Note: the PDK is modified. The flow below ran on IHP SG13G2 with a modified .lib file, in which the cells' delays, pin capacitances and power were randomly rescaled. The results are therefore not those of the original IHP SG13G2. The other PDK files (.lef, .gds, wire RC) are unchanged.

## src/rtl/hd44780_seq_pkg.sv

```systemverilog
// Shared definitions for the HD44780 script sequencer: opcodes, field positions, FSM states.
package hd44780_seq_pkg;

    typedef enum logic [1:0] {
        OP_SEND  = 2'b00,
        OP_DELAY = 2'b01,
        OP_JUMP  = 2'b10,
        OP_STOP  = 2'b11
    } opcode_e;

    localparam int RS_BIT  = 8;
    localparam int NYB_BIT = 9;

    typedef enum logic [2:0] {
        ST_IDLE   = 3'd0,
        ST_FETCH  = 3'd1,
        ST_DECODE = 3'd2,
        ST_SEND   = 3'd3,
        ST_DELAY  = 3'd4
    } state_e;

    function automatic opcode_e word_op(input logic [15:0] word);
        return opcode_e'(word[15:14]);
    endfunction

endpackage

```

## src/rtl/hd44780_delay_ctr.sv

```systemverilog
// Down-counter for script DELAY words; expire flags the tick that takes the count from 1 to 0.
module hd44780_delay_ctr #(
    parameter int DLY_W = 14
) (
    input  logic             clk,
    input  logic             rst_n,
    input  logic             clr,
    input  logic             load,
    input  logic [DLY_W-1:0] load_val,
    input  logic             dec,
    output logic             expire
);

    logic [DLY_W-1:0] cnt_r;

    // Count register: clear beats load beats decrement; never decrements below zero.
    always_ff @(posedge clk or negedge rst_n) begin
        if (!rst_n) begin
            cnt_r <= '0;
        end else if (clr) begin
            cnt_r <= '0;
        end else if (load) begin
            cnt_r <= load_val;
        end else if (dec && (cnt_r != '0)) begin
            cnt_r <= cnt_r - DLY_W'(1);
        end else begin
            cnt_r <= cnt_r;
        end
    end

    assign expire = dec && (cnt_r == DLY_W'(1));

endmodule

```

## src/rtl/hd44780_seq.sv

```systemverilog
// HD44780 script sequencer: fetches 16-bit script words from a synchronous-read RAM and turns
// them into LCD write requests, tick delays, jumps and stop.
module hd44780_seq
    import hd44780_seq_pkg::*;
#(
    parameter int ADDR_W = 8,
    parameter int DATA_W = 16,
    parameter int DLY_W  = 14
) (
    input  logic              clk,
    input  logic              rst_n,
    input  logic              start,
    input  logic [ADDR_W-1:0] start_addr,
    input  logic              abort,
    input  logic              tick,
    output logic [ADDR_W-1:0] ram_raddr,
    input  logic [DATA_W-1:0] ram_dout,
    output logic              cmd_valid,
    input  logic              cmd_ready,
    output logic              cmd_rs,
    output logic              cmd_nyb,
    output logic [7:0]        cmd_data,
    output logic              busy,
    output logic              done
);

    state_e            state_r, state_nxt_s;
    logic [ADDR_W-1:0] raddr_r, raddr_nxt_s;
    logic              valid_r, valid_nxt_s;
    logic              rs_r, rs_nxt_s;
    logic              nyb_r, nyb_nxt_s;
    logic [7:0]        data_r, data_nxt_s;
    logic              busy_r;
    logic              done_r, done_nxt_s;
    logic              cnt_clr_s, cnt_load_s, cnt_dec_s, cnt_expire_s;
    logic [ADDR_W-1:0] raddr_inc_s;

    assign raddr_inc_s = raddr_r + ADDR_W'(1);

    hd44780_delay_ctr #(.DLY_W(DLY_W)) u_delay_ctr (
        .clk      (clk),
        .rst_n    (rst_n),
        .clr      (cnt_clr_s),
        .load     (cnt_load_s),
        .load_val (ram_dout[DLY_W-1:0]),
        .dec      (cnt_dec_s),
        .expire   (cnt_expire_s)
    );

    // Next-state and datapath decode; abort overrides every transition.
    always_comb begin
        state_nxt_s = state_r;
        raddr_nxt_s = raddr_r;
        valid_nxt_s = valid_r;
        rs_nxt_s    = rs_r;
        nyb_nxt_s   = nyb_r;
        data_nxt_s  = data_r;
        done_nxt_s  = 1'b0;
        cnt_clr_s   = 1'b0;
        cnt_load_s  = 1'b0;
        cnt_dec_s   = 1'b0;
        if (abort) begin
            state_nxt_s = ST_IDLE;
            valid_nxt_s = 1'b0;
            cnt_clr_s   = 1'b1;
        end else begin
            case (state_r)
                ST_IDLE: begin
                    if (start) begin
                        raddr_nxt_s = start_addr;
                        state_nxt_s = ST_FETCH;
                    end else begin
                        state_nxt_s = ST_IDLE;
                    end
                end
                ST_FETCH: begin
                    state_nxt_s = ST_DECODE;
                end
                ST_DECODE: begin
                    case (word_op(ram_dout[15:0]))
                        OP_SEND: begin
                            rs_nxt_s    = ram_dout[RS_BIT];
                            nyb_nxt_s   = ram_dout[NYB_BIT];
                            data_nxt_s  = ram_dout[7:0];
                            valid_nxt_s = 1'b1;
                            state_nxt_s = ST_SEND;
                        end
                        OP_DELAY: begin
                            if (ram_dout[DLY_W-1:0] == '0) begin
                                raddr_nxt_s = raddr_inc_s;
                                state_nxt_s = ST_FETCH;
                            end else begin
                                cnt_load_s  = 1'b1;
                                state_nxt_s = ST_DELAY;
                            end
                        end
                        OP_JUMP: begin
                            raddr_nxt_s = ADDR_W'(ram_dout[7:0]);
                            state_nxt_s = ST_FETCH;
                        end
                        OP_STOP: begin
                            done_nxt_s  = 1'b1;
                            state_nxt_s = ST_IDLE;
                        end
                        default: begin
                            state_nxt_s = ST_IDLE;
                        end
                    endcase
                end
                ST_SEND: begin
                    if (cmd_ready) begin
                        valid_nxt_s = 1'b0;
                        raddr_nxt_s = raddr_inc_s;
                        state_nxt_s = ST_FETCH;
                    end else begin
                        state_nxt_s = ST_SEND;
                    end
                end
                ST_DELAY: begin
                    cnt_dec_s = tick;
                    if (cnt_expire_s) begin
                        raddr_nxt_s = raddr_inc_s;
                        state_nxt_s = ST_FETCH;
                    end else begin
                        state_nxt_s = ST_DELAY;
                    end
                end
                default: begin
                    valid_nxt_s = 1'b0;
                    state_nxt_s = ST_IDLE;
                end
            endcase
        end
    end

    // State and output registers; busy is registered from the next state so it falls with done.
    always_ff @(posedge clk or negedge rst_n) begin
        if (!rst_n) begin
            state_r <= ST_IDLE;
            raddr_r <= '0;
            valid_r <= 1'b0;
            rs_r    <= 1'b0;
            nyb_r   <= 1'b0;
            data_r  <= 8'h00;
            busy_r  <= 1'b0;
            done_r  <= 1'b0;
        end else begin
            state_r <= state_nxt_s;
            raddr_r <= raddr_nxt_s;
            valid_r <= valid_nxt_s;
            rs_r    <= rs_nxt_s;
            nyb_r   <= nyb_nxt_s;
            data_r  <= data_nxt_s;
            busy_r  <= (state_nxt_s != ST_IDLE);
            done_r  <= done_nxt_s;
        end
    end

    assign ram_raddr = raddr_r;
    assign cmd_valid = valid_r;
    assign cmd_rs    = rs_r;
    assign cmd_nyb   = nyb_r;
    assign cmd_data  = data_r;
    assign busy      = busy_r;
    assign done      = done_r;

endmodule
```

## config.mk

```make
export PLATFORM = ihp-sg13g2
export DESIGN_NAME = hd44780_seq
export DESIGN_NICKNAME = d
export VERILOG_FILES = /design/src/rtl/hd44780_seq_pkg.sv /design/src/rtl/hd44780_delay_ctr.sv /design/src/rtl/hd44780_seq.sv
export SDC_FILE = /design/constraint.sdc
export NUM_CORES = 1
export LEC_CHECK = 0
export BUFFER_PORTS_ARGS = -buffer_cell sg13g2_buf_1
export CAP_MARGIN = 20
export CORE_ASPECT_RATIO = 1.5
export CORE_MARGIN = 20
export CORE_UTILIZATION = 35
export DETAILED_ROUTE_END_ITERATION = 6
export LIB_FILES = /design/modified/sg13g2_stdcell_typ_1p20V_25C.lib
export SLEW_MARGIN = 40
export SYNTH_ARGS = -nofsm -noshare
export SYNTH_HDL_FRONTEND = slang
export SYNTH_SLANG_ARGS = --single-unit
```

## constraint.sdc

```tcl
create_clock -name clk -period 1.61 [get_ports clk]
set_input_delay 0.322 -clock clk [delete_from_list [all_inputs] [get_ports clk]]
set_output_delay 0.322 -clock clk [all_outputs]
set_load 0.02 [all_outputs]
```

## ihp-sg13g2_excerpts/config.mk

```make
# From ihp-sg13g2/config.mk (excerpt)
# The design's config.mk overrides what is set with ?=.
export DONT_USE_CELLS += \
sg13g2_lgcp_1 \
sg13g2_sighold \
sg13g2_slgcp_1 \
sg13g2_dfrbp_2
export IO_PLACER_V ?= Metal2
export IO_PLACER_H ?= Metal3
export CORE_MARGIN ?= 17.5
export PLACE_DENSITY ?= 0.65
export MIN_ROUTING_LAYER    ?= Metal2
export MAX_ROUTING_LAYER    ?= Metal5
```

## ihp-sg13g2_excerpts/tech.lef

```lef
# From ihp-sg13g2/lef/sg13g2_tech.lef (excerpt)
LAYER Metal1
  TYPE ROUTING ;
  DIRECTION HORIZONTAL ;
  PITCH 0.42 ;
  WIDTH 0.16 ;
END Metal1
LAYER Metal2
  TYPE ROUTING ;
  DIRECTION VERTICAL ;
  PITCH 0.48 ;
  WIDTH 0.20 ;
END Metal2
LAYER Metal3
  TYPE ROUTING ;
  DIRECTION HORIZONTAL ;
  PITCH 0.42 ;
  WIDTH 0.20 ;
END Metal3
LAYER Metal4
  TYPE ROUTING ;
  DIRECTION VERTICAL ;
  PITCH 0.48 ;
  WIDTH 0.20 ;
END Metal4
LAYER Metal5
  TYPE ROUTING ;
  DIRECTION HORIZONTAL ;
  PITCH 0.42 ;
  WIDTH 0.20 ;
END Metal5
# From ihp-sg13g2/lef/sg13g2_stdcell.lef (excerpt)
SITE CoreSite
  CLASS CORE ;
  SIZE 0.48 BY 3.78 ;
END CoreSite
```

## ihp-sg13g2_excerpts/setRC.tcl

```tcl
# From ihp-sg13g2/setRC.tcl (excerpt)
# Resistance in kohm and capacitance in pF, per um of wire. Final timing uses extracted values instead.
set_layer_rc -layer Metal2 -resistance 2.53519E-03 -capacitance 1.69121E-04
set_layer_rc -layer Metal3 -resistance 1.54329E-03 -capacitance 1.82832E-04
set_layer_rc -layer Metal4 -resistance 6.31424E-04 -capacitance 1.66454E-04
set_layer_rc -layer Metal5 -resistance 6.84051E-04 -capacitance 8.57431E-05
set_wire_rc -signal -resistance 2.07259E-03 -capacitance 1.73072E-04
set_wire_rc -clock -resistance 2.48603E-03 -capacitance 1.44812E-04
```

## ihp-sg13g2_excerpts/modified/cells.lib

```liberty
/* modified .lib (not the original values) */
/* An excerpt, not the whole library; the values are the modified ones that the flow read. It holds,
   for a selection of cell families, the type with the most total area after synthesis of the first
   run. It also covers part of the worst setup path after synthesis of the first run. Some of that
   path's arcs have their delay table, with only the index points near the path's slews and loads.
   The other tables are samples, cut to their first index points. Everything else is left out. */
/* /design/modified/sg13g2_stdcell_typ_1p20V_25C.lib (modified) */
library (sg13g2_stdcell_typ_1p20V_25C) {
  delay_model : table_lookup;
  capacitive_load_unit (1,pf);
  leakage_power_unit : "1pW";
  time_unit : "1ns";
  voltage_unit : "1V";
  nom_voltage : 1.2;
  power_lut_template (POWER_7x7ds1) {
    variable_1 : input_transition_time;
    variable_2 : total_output_net_capacitance;
  }
  lu_table_template (TIMING_DELAY_7x7ds1) {
    variable_1 : input_net_transition;
    variable_2 : total_output_net_capacitance;
  }
  power_lut_template (passive_POWER_7x1ds1) {
    variable_1 : input_transition_time;
  }
  cell (sg13g2_a21oi_1) {
    area : 9.072;
    cell_leakage_power : 144.241;
    pin (Y) {
      direction : "output";
      function : "!((A1*A2)+B1)";
      timing () {
        related_pin : "A1";
        timing_sense : negative_unate;
        timing_type : combinational;
        cell_rise (TIMING_DELAY_7x7ds1) {
          index_1 ("0.0186, 0.0966");
          index_2 ("0.001, 0.0234, 0.039");
          values ( \
            "0.0314298, 0.119731, 0.180053", \
            "0.048674, 0.141479, 0.202085" \
          );
        }
      }
      internal_power () {
        related_pin : "B1";
        rise_power (POWER_7x7ds1) {
          index_1 ("0.0186, 0.0966, 0.174");
          index_2 ("0.001, 0.0234");
          values ( \
            "0.00209454, 0.00251245", \
            "0.00203902, 0.00228001", \
            "0.00218285, 0.00220851" \
          );
        }
      }
    }
    pin (A1) {
      direction : "input";
      capacitance : 0.0037674;
    }
    pin (A2) {
      direction : "input";
      capacitance : 0.00381186;
    }
    pin (B1) {
      direction : "input";
      capacitance : 0.00359786;
    }
  }
  cell (sg13g2_and2_1) {
    area : 9.072;
    cell_leakage_power : 127.977;
    pin (X) {
      direction : "output";
      function : "(A*B)";
      timing () {
        related_pin : "A";
        timing_sense : positive_unate;
        timing_type : combinational;
        cell_rise (TIMING_DELAY_7x7ds1) {
          index_1 ("0.0186, 0.0966");
          index_2 ("0.001, 0.0234, 0.039");
          values ( \
            "0.0483972, 0.0986099, 0.130513", \
            "0.0718957, 0.122819, 0.154667" \
          );
        }
      }
    }
    pin (A) {
      direction : "input";
      capacitance : 0.00233916;
    }
    pin (B) {
      direction : "input";
      capacitance : 0.00233323;
    }
  }
  cell (sg13g2_buf_1) {
    area : 7.2576;
    cell_leakage_power : 118.039;
    pin (X) {
      direction : "output";
      function : "A";
    }
    pin (A) {
      direction : "input";
      capacitance : 0.00244446;
    }
  }
  cell (sg13g2_buf_4) {
    area : 14.5152;
    pin (X) {
      direction : "output";
      function : "A";
      timing () {
        related_pin : "A";
        timing_sense : positive_unate;
        timing_type : combinational;
        cell_rise (TIMING_DELAY_7x7ds1) {
          index_1 ("0.0186, 0.0966, 0.174");
          index_2 ("0.001, 0.0936");
          values ( \
            "0.0680282, 0.140613", \
            "0.10806, 0.18178", \
            "0.136386, 0.212481" \
          );
        }
      }
    }
    pin (A) {
      direction : "input";
      capacitance : 0.00399832;
    }
  }
  cell (sg13g2_buf_8) {
    area : 23.5872;
    pin (X) {
      direction : "output";
      function : "A";
      timing () {
        related_pin : "A";
        timing_sense : positive_unate;
        timing_type : combinational;
        cell_fall (TIMING_DELAY_7x7ds1) {
          index_1 ("0.0186, 0.0966");
          index_2 ("0.001, 0.1872");
          values ( \
            "0.0605192, 0.123441", \
            "0.0961901, 0.160273" \
          );
        }
      }
    }
    pin (A) {
      direction : "input";
      capacitance : 0.00925104;
    }
  }
  cell (sg13g2_dfrbpq_1) {
    area : 48.9888;
    cell_leakage_power : 673.881;
    pin (Q) {
      direction : "output";
      function : "IQ";
      timing () {
        related_pin : "CLK";
        timing_sense : non_unate;
        timing_type : rising_edge;
        cell_rise (TIMING_DELAY_7x7ds1) {
          index_1 ("0.0186, 0.0966");
          index_2 ("0.001, 0.0234, 0.039");
          values ( \
            "0.128176, 0.181676, 0.217195", \
            "0.158984, 0.212956, 0.24857" \
          );
        }
      }
    }
    pin (CLK) {
      direction : "input";
      capacitance : 0.00282507;
      internal_power () {
        rise_power (passive_POWER_7x1ds1) {
          index_1 ("0.0186, 0.0966, 0.174");
          values ( \
            "0.0086165, 0.00831519, 0.00833578" \
          );
        }
      }
    }
    pin (D) {
      direction : "input";
      capacitance : 0.00144801;
    }
    pin (RESET_B) {
      direction : "input";
      capacitance : 0.00518839;
    }
    ff (IQ,IQN) {
      clear : "RESET_B'";
      clocked_on : "CLK";
      next_state : "D";
    }
  }
  cell (sg13g2_inv_1) {
    area : 5.4432;
    cell_leakage_power : 47.8824;
    pin (Y) {
      direction : "output";
      function : "!(A)";
      timing () {
        related_pin : "A";
        timing_sense : negative_unate;
        timing_type : combinational;
        cell_rise (TIMING_DELAY_7x7ds1) {
          index_1 ("0.0186, 0.0966");
          index_2 ("0.001, 0.0234, 0.039");
          values ( \
            "0.0148066, 0.0611258, 0.0922586", \
            "0.02868, 0.0917129, 0.124086" \
          );
        }
      }
    }
    pin (A) {
      direction : "input";
      capacitance : 0.00355564;
    }
  }
  cell (sg13g2_mux2_1) {
    area : 18.144;
    cell_leakage_power : 320.241;
    pin (X) {
      direction : "output";
      function : "(!S*A0)+(S*A1)";
      timing () {
        related_pin : "A0";
        timing_sense : positive_unate;
        timing_type : combinational;
        cell_rise (TIMING_DELAY_7x7ds1) {
          index_1 ("0.0186, 0.0966, 0.174");
          index_2 ("0.001, 0.0234");
          values ( \
            "0.0489904, 0.092782", \
            "0.0710123, 0.11501", \
            "0.0859981, 0.13055" \
          );
        }
      }
    }
    pin (A0) {
      direction : "input";
      capacitance : 0.00325324;
    }
    pin (A1) {
      direction : "input";
      capacitance : 0.00337499;
    }
    pin (S) {
      direction : "input";
      capacitance : 0.00590886;
    }
  }
  cell (sg13g2_nand2_1) {
    area : 7.2576;
    cell_leakage_power : 53.6221;
    pin (Y) {
      direction : "output";
      function : "!(A*B)";
    }
    pin (A) {
      direction : "input";
      capacitance : 0.00389601;
    }
    pin (B) {
      direction : "input";
      capacitance : 0.00402046;
    }
  }
  cell (sg13g2_nand4_1) {
    area : 10.8864;
    pin (Y) {
      direction : "output";
      function : "!(A*B*C*D)";
      timing () {
        related_pin : "D";
        timing_sense : negative_unate;
        timing_type : combinational;
        cell_fall (TIMING_DELAY_7x7ds1) {
          index_1 ("0.0186, 0.0966, 0.174");
          index_2 ("0.001, 0.0234");
          values ( \
            "0.0912519, 0.286979", \
            "0.119673, 0.318984", \
            "0.13915, 0.34478" \
          );
        }
      }
    }
    pin (A) {
      direction : "input";
      capacitance : 0.00387589;
    }
    pin (B) {
      direction : "input";
      capacitance : 0.00406396;
    }
    pin (C) {
      direction : "input";
      capacitance : 0.00408924;
    }
    pin (D) {
      direction : "input";
      capacitance : 0.00404911;
    }
  }
  cell (sg13g2_nor3_1) {
    area : 9.072;
    cell_leakage_power : 64.6572;
    pin (Y) {
      direction : "output";
      function : "!(A+B+C)";
    }
    pin (A) {
      direction : "input";
      capacitance : 0.00370351;
    }
    pin (B) {
      direction : "input";
      capacitance : 0.00371738;
    }
    pin (C) {
      direction : "input";
      capacitance : 0.00356547;
    }
  }
  cell (sg13g2_nor4_2) {
    area : 21.7728;
    pin (Y) {
      direction : "output";
      function : "!(A+B+C+D)";
      timing () {
        related_pin : "A";
        timing_sense : negative_unate;
        timing_type : combinational;
        cell_rise (TIMING_DELAY_7x7ds1) {
          index_1 ("0.0186, 0.0966");
          index_2 ("0.001, 0.0468");
          values ( \
            "0.083403, 0.289585", \
            "0.102495, 0.30909" \
          );
        }
      }
    }
    pin (A) {
      direction : "input";
      capacitance : 0.00708342;
    }
    pin (B) {
      direction : "input";
      capacitance : 0.00703211;
    }
    pin (C) {
      direction : "input";
      capacitance : 0.00697663;
    }
    pin (D) {
      direction : "input";
      capacitance : 0.00680678;
    }
  }
  cell (sg13g2_o21ai_1) {
    area : 9.072;
    cell_leakage_power : 135.505;
    pin (Y) {
      direction : "output";
      function : "!((A1+A2)*B1)";
      timing () {
        related_pin : "A1";
        timing_sense : negative_unate;
        timing_type : combinational;
        cell_rise (TIMING_DELAY_7x7ds1) {
          index_1 ("0.0186, 0.0966");
          index_2 ("0.001, 0.0234");
          values ( \
            "0.0441154, 0.147594", \
            "0.0629299, 0.168981" \
          );
        }
      }
      internal_power () {
        related_pin : "B1";
        rise_power (POWER_7x7ds1) {
          index_1 ("0.0186, 0.0966, 0.174");
          index_2 ("0.001, 0.0234");
          values ( \
            "0.0012083, 0.00157471", \
            "0.00109887, 0.00140631", \
            "0.00120466, 0.00130311" \
          );
        }
      }
    }
    pin (A1) {
      direction : "input";
      capacitance : 0.00411329;
    }
    pin (A2) {
      direction : "input";
      capacitance : 0.00407553;
    }
    pin (B1) {
      direction : "input";
      capacitance : 0.00391575;
    }
  }
  cell (sg13g2_or4_1) {
    area : 14.5152;
    cell_leakage_power : 86.8763;
    pin (X) {
      direction : "output";
      function : "(A+B+C+D)";
      timing () {
        related_pin : "A";
        timing_sense : positive_unate;
        timing_type : combinational;
        cell_rise (TIMING_DELAY_7x7ds1) {
          index_1 ("0.0186, 0.0966, 0.174");
          index_2 ("0.001, 0.0234, 0.039");
          values ( \
            "0.077007, 0.156398, 0.206769", \
            "0.126118, 0.205335, 0.255723", \
            "0.160055, 0.240679, 0.290884" \
          );
        }
      }
    }
    pin (A) {
      direction : "input";
      capacitance : 0.00274312;
    }
    pin (B) {
      direction : "input";
      capacitance : 0.00264698;
    }
    pin (C) {
      direction : "input";
      capacitance : 0.00261225;
    }
    pin (D) {
      direction : "input";
      capacitance : 0.00252523;
    }
  }
  cell (sg13g2_xnor2_1) {
    area : 14.5152;
    cell_leakage_power : 247.354;
    pin (Y) {
      direction : "output";
      function : "!(A^B)";
      timing () {
        related_pin : "A";
        timing_sense : non_unate;
        timing_type : combinational;
        cell_rise (TIMING_DELAY_7x7ds1) {
          index_1 ("0.0186, 0.0966");
          index_2 ("0.001, 0.0234, 0.039");
          values ( \
            "0.0348135, 0.119306, 0.176862", \
            "0.0524402, 0.139893, 0.197683" \
          );
        }
      }
    }
    pin (A) {
      direction : "input";
      capacitance : 0.0059591;
    }
    pin (B) {
      direction : "input";
      capacitance : 0.00539361;
    }
  }
}
```

(results with the modified .lib)
Word level (Yosys, flattened, before mapping)
Index checks and enable logic that the tools add are counted.
{ "totals": {"regBits": 38, "out_inout_bits": 21, "wordCells": 71, "inputBits": 30} }
{ "classes": {"n_eq_ne": 16, "muxes": 30, "bitwise": 1, "add_sub_neg": 2, "reduce_logical": 13} }
{ "op_table": {"columns": ["operator", "count"], "rows": [
  ["14-bit two-way mux", 3],
  ["8-bit two-way mux", 4],
  ["8-bit case mux with 4 select lines", 1],
  ["8-bit case mux with 2 select lines", 1],
  ["3-bit case mux with 5 select lines", 1],
  ["14-bit by 1-bit equality test with 1-bit output, second input constant", 1],
  ["14-bit logical NOT", 1],
  ["1-bit two-way mux", 14],
  ["14-bit nonzero test", 1],
  ["14-bit by 1-bit subtractor with 14-bit output, second input constant", 1],
  ["3-bit case mux with 4 select lines", 1],
  ["3-bit two-way mux", 3],
  ["8-bit by 1-bit adder with 8-bit output, second input constant", 1],
  ["7-bit AND reduction", 1],
  ["3-bit by 2-bit equality test with 1-bit output, second input constant", 2],
  ["2-bit inequality test, second input constant", 3],
  ["3-bit by 2-bit inequality test with 1-bit output, second input constant", 2],
  ["3-bit inequality test, second input constant", 2],
  ["3-bit AND reduction", 2],
  ["3-bit nonzero test", 2],
  ["2-bit equality test, second input constant", 2],
  ["4-bit nonzero test", 1],
  ["3-bit by 1-bit equality test with 1-bit output, second input constant", 1],
  ["3-bit equality test, second input constant", 1],
  ["9 further kinds", 10]
]} }

Depth between registers and ports, before layout
Gate-level depths: netlist of the first run.
{ "depth": {"word_depth": 8, "ltp_mapped": 9, "depth_no_buf": 6} }

Modules after synthesis
From an unflattened synthesis of the first run, not the netlist that was laid out.
{ "unflattened": {"cells_unflattened": 259, "area_unflattened_um2": 4167.5} }
{ "by_module_without_submodules": {"columns": ["module", "area_per_inst_um2", "cells_per_inst", "seq_area_each_um2", "n_inst"], "rows": [
  ["hd44780_seq", 2454.8, 140, 1175.7, 1],
  ["hd44780_delay_ctr", 1712.7, 119, 685.8, 1]
]} }

Least setup slack after synthesis of the first run
OpenSTA, ideal clock, no wires.
{ "synth_timing": {"path_kind": "in2reg", "from": "input port ram_dout[13]", "to": "register raddr_r[2] (netlist: ram_raddr[2])", "path_stages": 9, "path_slack_ns": 0.309, "arrival_time_ns": 1.204, "setup_time_ns": 0.097, "path_buffers": 3, "path_cell_list": "nor4_2 > nand4_1 > nand3_1 > buf_4 > nand4_1 > buf_4 > buf_8 > o21ai_1 > o21ai_1"} }
{ "synth_via": {"elab_chain_cells": 3} }
{ "synth_rtl": {"columns": ["item", "line", "rtl"], "rows": [
  ["start, declared", "hd44780_seq.sv:17", "input logic [DATA_W-1:0] ram_dout,"],
  ["14-bit logical NOT", "hd44780_seq.sv:89", "if (ram_dout[DLY_W-1:0] == '0) begin"],
  ["3-bit inequality test (no line)", null, null],
  ["7-bit AND reduction (no line)", null, null],
  ["end signal, assigned", "hd44780_seq.sv:149", "raddr_r <= raddr_nxt_s;"],
  ["end, declared", "hd44780_seq.sv:28", "logic [ADDR_W-1:0] raddr_r, raddr_nxt_s;"]
]} }
No other way between the ends.
A chain may end at the register's enable or synchronous reset.

Worst setup path in the final report of the first run
{ "layout_timing": {"from": "register u_delay_ctr.cnt_r[6]", "to": "register raddr_r[5] (netlist: ram_raddr[5])"} }
{ "layout_via": {"elab_chain_cells": 4} }
{ "layout_rtl": {"columns": ["item", "line", "rtl"], "rows": [
  ["start, declared", "hd44780_delay_ctr.sv:14", "logic [DLY_W-1:0] cnt_r;"],
  ["start signal, assigned", "hd44780_delay_ctr.sv:23", "cnt_r <= load_val;"],
  ["start signal, assigned", "hd44780_delay_ctr.sv:25", "cnt_r <= cnt_r - DLY_W'(1);"],
  ["start signal, assigned", "hd44780_delay_ctr.sv:27", "cnt_r <= cnt_r;"],
  ["14-bit by 1-bit equality test with 1-bit output", "hd44780_delay_ctr.sv:31", "assign expire = dec && (cnt_r == DLY_W'(1));"],
  ["1-bit logical AND", "hd44780_delay_ctr.sv:31", null],
  ["2-bit inequality test (no line)", null, null],
  ["7-bit AND reduction (no line)", null, null]
]} }
No other way between the ends.

Use of the excerpt's cells after synthesis of the first run
{ "synth_cell_usage": {"columns": ["lib_cell", "count", "total_area_um2"], "rows": [
  ["dfrbpq_1", 38, 1861.6],
  ["o21ai_1", 35, 317.5],
  ["a21oi_1", 25, 226.8],
  ["mux2_1", 11, 199.6],
  ["nor3_1", 15, 136.1],
  ["nor4_2", 4, 87.1],
  ["xnor2_1", 5, 72.6],
  ["buf_1", 9, 65.3],
  ["nand2_1", 9, 65.3],
  ["nand4_1", 6, 65.3],
  ["and2_1", 5, 45.4],
  ["inv_1", 8, 43.5],
  ["buf_4", 2, 29.0],
  ["or4_1", 2, 29.0],
  ["buf_8", 1, 23.6],
  ["other types (14)", 62, 627.7],
  ["all cells", 237, 3895.5]
]} }

Cell delays on the worst setup path before layout of the first run
OpenSTA, ideal clock, no wires.
{ "synth_launch": {"path_kind": "in2reg", "input_arrival_ns": 0.3220} }
{ "synth_arcs": {"columns": ["lib_cell", "arc", "edges", "input_slew_ns", "fanout", "load_pF", "cell_delay_ns", "t_out_ns"], "rows": [
  ["nor4_2", "A->Y", "fall->rise", 0.0000, 1, 0.0042, 0.0933, 0.4153],
  ["nand4_1", "D->Y", "rise->fall", 0.0731, 3, 0.0086, 0.1782, 0.5935],
  ["nand3_1", "C->Y", "fall->rise", 0.1470, 1, 0.0042, 0.0944, 0.6879],
  ["buf_4", "A->X", "rise->rise", 0.0673, 8, 0.0293, 0.1154, 0.8033],
  ["nand4_1", "B->Y", "rise->fall", 0.0457, 1, 0.0038, 0.1133, 0.9166],
  ["buf_4", "A->X", "fall->fall", 0.0929, 7, 0.0330, 0.1157, 1.0323],
  ["buf_8", "A->X", "fall->fall", 0.0400, 10, 0.0400, 0.0835, 1.1159],
  ["o21ai_1", "A1->Y", "fall->rise", 0.0298, 1, 0.0040, 0.0608, 1.1767],
  ["o21ai_1", "B1->Y", "rise->fall", 0.0527, 1, 0.0015, 0.0275, 1.2042]
]} }
{ "synth_capture": {"arrival_time_ns": 1.2042, "t_required_ns": 1.5133, "path_slack_ns": 0.3090} }

(results with the modified .lib)
==> flow_metrics.env, run 1 <==
export IMPL_fillerInstances=684
export IMPL_ys_flop_type="sg13g2_dfrbpq_1"
export IMPL_run_status="complete, no violations"
export IMPL_setup_total_negative_slack_ns=0
export IMPL_design_die_area_um2=21340
export IMPL_syn2layout_area_growth_pct=14.35
export IMPL_die_y_um=169.2
export IMPL_worstPathMaxFanout=8
export IMPL_routed_wire_length_per_instance_um=28.40
export IMPL_syn_avg_cell_area_um2=16.44
export IMPL_clock_skews_ns=0.007206
export IMPL_netlist_top_cells_count="38 x sg13g2_dfrbpq_1, 35 x sg13g2_o21ai_1, 25 x sg13g2_a21oi_1, 18 x sg13g2_nor2_1, 15 x sg13g2_nor3_1"
export IMPL_drt_iter0_drc=158
export IMPL_maxUsedRoutingLayer="Metal4"
export IMPL_final_core_utilization_pct=41.56
export IMPL_holdPathStages=1
export IMPL_insertion_delay_ns=0.22
export IMPL_antenna_cells_inserted=0
export IMPL_cp_arrival_ns=1.50
export IMPL_yosysTopAreaCell="sg13g2_dfrbpq_1"
export IMPL_leakage_nw=525.4
export IMPL_gr_usage_all_layers_pct=5.840
export IMPL_path_class="flop to flop"
export IMPL_routed_wl_metal3_mm=3.398
export IMPL_hold_end="cmd_data[4]$_DFFE_PN0P_"
export IMPL_sequential_cell_area_um2=1862
export IMPL_start_point_of_the_worst_min_delay_path="cmd_data[4]$_DFFE_PN0P_"
export IMPL_setup_worst_path_start_class="flop"
export IMPL_fin_crit_sh_pct=85.74
export IMPL_setup_viol_count_final=0
export IMPL_postCtsHoldBufs=0
export IMPL_coreArea_um2=10720
export IMPL_globalRoute_totalOverflow=0
export IMPL_synth_seq_cells=38
export IMPL_cts_tree="done"
export IMPL_synth_most_common_cell="sg13g2_dfrbpq_1"
export IMPL_clkSinkCount=38
export IMPL_htree_levels=3
export IMPL_first_global_vias=1979
export IMPL_cap_viol_max_count=0
export IMPL_synth_warnings=1
export IMPL_dr_wl_metal4_um=354
export IMPL_buffers_from_clock_root_to_sink_at_most=2
export IMPL_max_fanout_violation_count=0
export IMPL_postCtsSetupBuffers=0
export IMPL_comb_power_share_pct=17.7
export IMPL_ir_drop_v=0.002018
export IMPL_final_net_count=338
export IMPL_port_buffers=50
export IMPL_synth_area_top_cells="sg13g2_dfrbpq_1 48%, sg13g2_o21ai_1 8.2%, sg13g2_a21oi_1 5.8%"
export IMPL_layout_min_cycle_time_ns=1.380
export IMPL_routed_via_count=1991
export IMPL_metal2Wirelength_mm=4.995
export IMPL_final_max_slew_violation_count=0
export IMPL_synth_cell_type_count=29
export IMPL_nWellTaps=0
export IMPL_worst_setup_path_end_kind="flop"
export IMPL_slew_at_the_pin_closest_to_its_max_slew_limit_ns=0.3307
export IMPL_wl_mm=8.748
export IMPL_grt_start_max_net_pins=9
export IMPL_multi_input_area_um2=1854
export IMPL_ctsResizeCount=0
export IMPL_worst_slew_margin_rel_pct=86.81
export IMPL_ios=51
export IMPL_seq_power_share_pct=61.8
export IMPL_grt_setup_unrepaired="false"
export IMPL_ff2ff_setup_slack_ns=0.23
export IMPL_max_freq_mhz=724.4
export IMPL_final_count_of_hold_timing_violations=0
export IMPL_fp_dieW_um=126.1
export IMPL_reg2reg_depth=7
export IMPL_drt_antenna_violating_nets=0
export IMPL_cellInternalPower_mw=1.413
export IMPL_place_ws_ns=0.1214
export IMPL_detail_route_vias_per_cell=6.464
export IMPL_number_of_antenna_violations_at_the_first_check_in_global_routing=0
export IMPL_postSynthNetCount=267
export IMPL_drive_gt1_share_pct=7.143
export IMPL_power_switching_fraction_pct=27.61
export IMPL_grt_first_pass_wirelength_mm=13.32
export IMPL_power_net_switching_mw=0.5393
export IMPL_start_util_pct=36.35
export IMPL_first_pass_iters=4
export IMPL_drc_errors=0
export IMPL_gp_congestion=0.5299
export IMPL_clkPwrFrac_pct=20.4
export IMPL_clk_transition_reported_paths_ns=0.04
export IMPL_critPathRequiredTime_ns=1.73
export IMPL_ctsRootBufferMaster="sg13g2_buf_4"
export IMPL_hold_path_class="flop to flop"
export IMPL_post_synth_inst_count=237
export IMPL_place_detailed_hpwl_mm=7.205
export IMPL_yosysSeqAreaShare_pct=47.79
export IMPL_final_setup_worst_slack_ns=0.2296
export IMPL_numCtsBuffers=9
export IMPL_r2r_start="u_delay_ctr.cnt_r[6]$_DFFE_PN0P_"
export IMPL_capturing_point_of_the_worst_reg2reg_path="ram_raddr[5]$_DFFE_PN0P_"
export IMPL_placement_rows=33
export IMPL_synth_top_area_share_pct=47.79
export IMPL_power_per_standard_cell_area_nw_per_um2=438.5
export IMPL_synth_area_um2=3896
==> logic make-up after synthesis <==
logic type	synth area share, %
DFF	47.79
AOI/OAI and AO/OA	17.23
xor gates and xnor gates	2.236
buffers and inverters	4.611
and+or+nand+nor	23.01
muxes	5.123
==> how the worst max path moves through the flow <==
| stage | startpoint | end | slack [ns] | cells past startpoint |
|---|---|---|---|---|
| floorplan | ram_dout[13] | ram_raddr[2]$_DFFE_PN0P_ | 0.31 | 9 |
| global placement | ram_dout[8] | u_delay_ctr.cnt_r[13]$_DFFE_PN0P_ | 0.17 | 8 |
| detailed placement | ram_dout[8] | u_delay_ctr.cnt_r[6]$_DFFE_PN0P_ | 0.12 | 8 |
| CTS | u_delay_ctr.cnt_r[6]$_DFFE_PN0P_ | ram_raddr[5]$_DFFE_PN0P_ | 0.24 | 7 |
| global route | u_delay_ctr.cnt_r[5]$_DFFE_PN0P_ | ram_raddr[5]$_DFFE_PN0P_ | 0.1 | 7 |
| finish | u_delay_ctr.cnt_r[6]$_DFFE_PN0P_ | ram_raddr[5]$_DFFE_PN0P_ | 0.23 | 7 |
==> power groups by stage <==
stage | logic [mW] | clock network, mW | registers, mW
finish | 0.346 | 0.399 | 1.21
CTS | 0.352 | 0.410 | 1.21
floorplan | 0.140 | 0 | 1.27
global route | 0.384 | 0.444 | 1.22
global placement | 0.346 | 0 | 1.22
detailed placement | 0.348 | 0 | 1.22
==> registers in the layout (all words and copies together) (netlist names) <==
name               count
busy                   1
cmd_data               8
cmd_nyb                1
cmd_rs                 1
cmd_valid              1
done                   1
ram_raddr              8
state_r                3
u_delay_ctr.cnt_r     14
==> cell usage in the layout (no fill, tap or decap), types with 5 or more instances in the layout <==
cell type and instances:
sg13g2_o21ai_1 35, sg13g2_nand4_1 6, sg13g2_a221oi_1 8, sg13g2_mux2_1 11, sg13g2_buf_4 9, sg13g2_inv_1 8
sg13g2_nor2b_1 9, sg13g2_nor4_1 5, sg13g2_a21oi_1 25, sg13g2_nor2_1 18, sg13g2_dfrbpq_1 38, sg13g2_buf_2 7
sg13g2_nand2_1 9, sg13g2_buf_1 69, sg13g2_xnor2_1 5, sg13g2_and2_1 5, sg13g2_nor3_1 15
==> through the flow <==
| step | power [mW] | instances | area [um^2] | hold slack (ns) |
|---|---|---|---|---|
| after global routing | 2.046 | 308 | 4454 | 0.2466 |
| after CTS | 1.969 | 308 | 4454 | 0.2409 |
| after detailed placement | 1.568 | 297 | 4306 | 0.2306 |
| final | 1.953 | 308 | 4454 | 0.2391 |
| after global placement | 1.562 | 297 | 4306 | 0.2296 |
| after floorplan | 1.408 | 237 | 3896 | 0.2429 |
==> worst max-delay path, stage by stage, from the launching register on <==
cell,delay [ns]
sg13g2_dfrbpq_1,0.17
sg13g2_nor4_2,0.18
sg13g2_nand4_1,0.28
sg13g2_o21ai_1,0.14
sg13g2_nand4_1,0.19
sg13g2_buf_1,0.20
sg13g2_o21ai_1,0.11
sg13g2_o21ai_1,0.04
==> area by class of cell <==
class                           count  area share, %
Multi-Input combinational cell    177          41.63
Timing Repair Buffer               74          12.26
Clock buffer                       11          3.340
Inverter                            8         0.9776
Sequential cell                    38          41.79
==> metal layers <==
metal / GRT usage, % / vias to the layer above
Metal1: - / 1037
Metal2: 16.64 / 897
Metal3: 7.664 / 57
Metal4: 0.2213 / 0
Metal5: 0 / -
No activity file was read; power rests on OpenSTA's default activity.
==> run 2: changes to the inputs <==
- ABC_AREA: default -> 1
- CORE_ASPECT_RATIO: 1.5 -> 0.75
(results with the modified .lib)
==> flow_metrics.env, run 2 <==
export IMPL_gp_congestion=0.5443
export IMPL_ys_flop_type="sg13g2_dfrbpq_1"
export IMPL_place_detailed_hpwl_mm=7.505
export IMPL_synth_most_common_cell="sg13g2_nor2_1"
export IMPL_wl_mm=9.066
export IMPL_critPathRequiredTime_ns=1.74
export IMPL_drt_iter0_drc=82
export IMPL_worstPathMaxFanout=8
export IMPL_holdPathStages=1
export IMPL_final_count_of_hold_timing_violations=0
export IMPL_netlist_top_cells_count="45 x sg13g2_nor2_1, 43 x sg13g2_inv_1, 38 x sg13g2_dfrbpq_1, 31 x sg13g2_a21oi_1, 21 x sg13g2_nor2_2"
export IMPL_gr_usage_all_layers_pct=5.550
export IMPL_hold_end="cmd_data[7]$_DFFE_PN0P_"
export IMPL_routed_via_count=2110
export IMPL_worst_slew_margin_rel_pct=87.32
export IMPL_setup_total_negative_slack_ns=0
export IMPL_commonest_cells_after_routing_fill_and_taps_aside="65 x sg13g2_buf_1, 45 x sg13g2_nor2_1, 43 x sg13g2_inv_1"
export IMPL_synth_seq_cells=38
export IMPL_nWellTaps=0
export IMPL_routed_wire_length_per_instance_um=24.77
export IMPL_detail_route_vias_per_cell=5.765
export IMPL_final_max_slew_violation_count=0
export IMPL_ir_drop_v=0.003014
export IMPL_globalRoute_totalOverflow=0
export IMPL_max_fanout_violation_count=0
export IMPL_reg2reg_depth=10
export IMPL_worst_setup_path_end_kind="flop"
export IMPL_htree_levels=3
export IMPL_largest_register_ff_count=14
export IMPL_setup_worst_path_start_class="input pin"
export IMPL_placement_rows=24
export IMPL_first_global_vias=2286
export IMPL_r2r_start="state_r[1]$_DFF_PN0_"
export IMPL_first_pass_iters=4
export IMPL_postCtsHoldBufs=0
export IMPL_insertion_delay_ns=0.22
export IMPL_grt_setup_unrepaired="false"
export IMPL_ctsResizeCount=0
export IMPL_fin_crit_sh_pct=75.22
export IMPL_synth_warnings=1
export IMPL_path_class="input pin to flop"
export IMPL_clkSinkCount=38
export IMPL_drive_gt1_share_pct=15.30
export IMPL_synth_cell_type_count=30
export IMPL_run_status="complete, no violations"
export IMPL_grt_first_pass_wirelength_mm=14.10
export IMPL_start_util_pct=37.33
export IMPL_start_point_of_the_worst_min_delay_path="cmd_data[7]$_DFFE_PN0P_"
export IMPL_coreArea_um2=11630
export IMPL_capturing_point_of_the_worst_reg2reg_path="u_delay_ctr.cnt_r[5]$_DFFE_PN0P_"
export IMPL_syn_avg_cell_area_um2=14.86
export IMPL_hold_path_class="flop to flop"
export IMPL_synth_area_top_cells="sg13g2_dfrbpq_1 43%, sg13g2_nor2_1 7.5%, sg13g2_a21oi_1 6.5%"
export IMPL_setup_viol_count_final=0
export IMPL_power_per_standard_cell_area_nw_per_um2=459.5
export IMPL_final_common_cell="sg13g2_buf_1"
export IMPL_design_die_area_um2=23000
export IMPL_final_core_utilization_pct=41.45
export IMPL_die_y_um=136.4
export IMPL_yosysTopAreaCell="sg13g2_dfrbpq_1"
export IMPL_ctsRootBufferMaster="sg13g2_buf_4"
export IMPL_clock_skews_ns=0.005343
export IMPL_postCtsSetupBuffers=0
export IMPL_slew_at_the_pin_closest_to_its_max_slew_limit_ns=0.3178
export IMPL_yosysSeqAreaShare_pct=42.90
export IMPL_antenna_cells_inserted=0
export IMPL_port_buffers=50
export IMPL_synth_area_um2=4340
export IMPL_fp_dieW_um=168.6
export IMPL_drc_errors=0
export IMPL_postSynthNetCount=322
export IMPL_final_net_count=396
export IMPL_number_of_antenna_violations_at_the_first_check_in_global_routing=0
export IMPL_cp_arrival_ns=1.34
export IMPL_grt_start_max_net_pins=9
export IMPL_syn2layout_area_growth_pct=11.04
export IMPL_clk_transition_reported_paths_ns=0.04
export IMPL_buffers_from_clock_root_to_sink_at_most=2
export IMPL_drt_antenna_violating_nets=0
export IMPL_top_register="u_delay_ctr.cnt_r"
export IMPL_synth_top_area_share_pct=42.90
export IMPL_layout_min_cycle_time_ns=1.211
export IMPL_post_synth_inst_count=292
export IMPL_numCtsBuffers=9
export IMPL_leakage_nw=570.6
export IMPL_cap_viol_max_count=0
export IMPL_ios=51
export IMPL_max_freq_mhz=825.7
export IMPL_ff2ff_setup_slack_ns=0.41
export IMPL_cts_tree="done"
[run 2: changes by cell type after synthesis, sizes merged, moves of 5 or more]
cell / change
a21oi: +11
a22oi: +12
buf: -6
inv: +41
nand2: +5
nand4: -6
nor2: +48
nor4: -7
o21ai: -22
xor2: +5
[run 2: through the flow]
step	power, mW	hold WS (ns)	std cells	instance area (um^2)	setup slack [ns]
floorplan	1.640	0.2235	292	4340	0.5515
global placement	1.815	0.2296	355	4670	0.2554
detailed placement	1.820	0.2304	355	4670	0.1936
CTS	2.229	0.2399	366	4819	0.4180
global route	2.329	0.2488	366	4819	0.3251
finish	2.215	0.2373	366	4819	0.3989
[run 2: worst max-delay path by stage]
stage / start / endpoint / slack (ns) / cells past startpoint
after detailed placement: ram_dout[6] / u_delay_ctr.cnt_r[5]$_DFFE_PN0P_ / 0.19 / 11
after global placement: ram_dout[3] / u_delay_ctr.cnt_r[5]$_DFFE_PN0P_ / 0.26 / 11
final: ram_dout[6] / u_delay_ctr.cnt_r[5]$_DFFE_PN0P_ / 0.40 / 11
after global routing: state_r[1]$_DFF_PN0_ / u_delay_ctr.cnt_r[6]$_DFFE_PN0P_ / 0.33 / 10
after CTS: state_r[1]$_DFF_PN0_ / u_delay_ctr.cnt_r[5]$_DFFE_PN0P_ / 0.42 / 10
after floorplan: ram_dout[4] / ram_raddr[1]$_DFFE_PN0P_ / 0.55 / 11
[run 2: metal layers]
layer   global-route usage, %  wire (um)  vias to the layer above
Metal5                      0          0                        -
Metal4                      0         85                        0
Metal3                  10.71       4857                       27
Metal2                  11.54       4124                      952
Metal1                      -          -                     1131
[run 2: cells by family after synthesis]
group	after synthesis	share of synthesized area, %
compound gates	68	16.09
xor+xnor	11	3.679
buf+inv	57	11.54
flops	38	42.90
mux	8	3.345
simple gates	110	22.45
[run 2: power by group]
| part | internal [mW] | switching [mW] |
|---|---|---|
| Sequential | 1.17 | 0.113 |
| Clock | 0.183 | 0.226 |
| Combinational | 0.167 | 0.357 |
[run 2: critical path, stage by stage]
cell and delay (ns):
sg13g2_buf_1 0.10, sg13g2_nor2_1 0.06, sg13g2_nand2_1 0.13, sg13g2_nor2_2 0.08, sg13g2_a21oi_2 0.09, sg13g2_nor2_2 0.12, sg13g2_o21ai_1 0.13, sg13g2_buf_4 0.13
sg13g2_buf_1 0.11, sg13g2_nor2_2 0.04, sg13g2_a21oi_1 0.02
[run 2: cell type report]
class	instances	area, um^2
flip-flops and latches	38	1862
repair buffers	71	546.1
clock buffers	11	148.8
fillers	745	6808
inverters	49	284.9
multi-input cells	197	1978
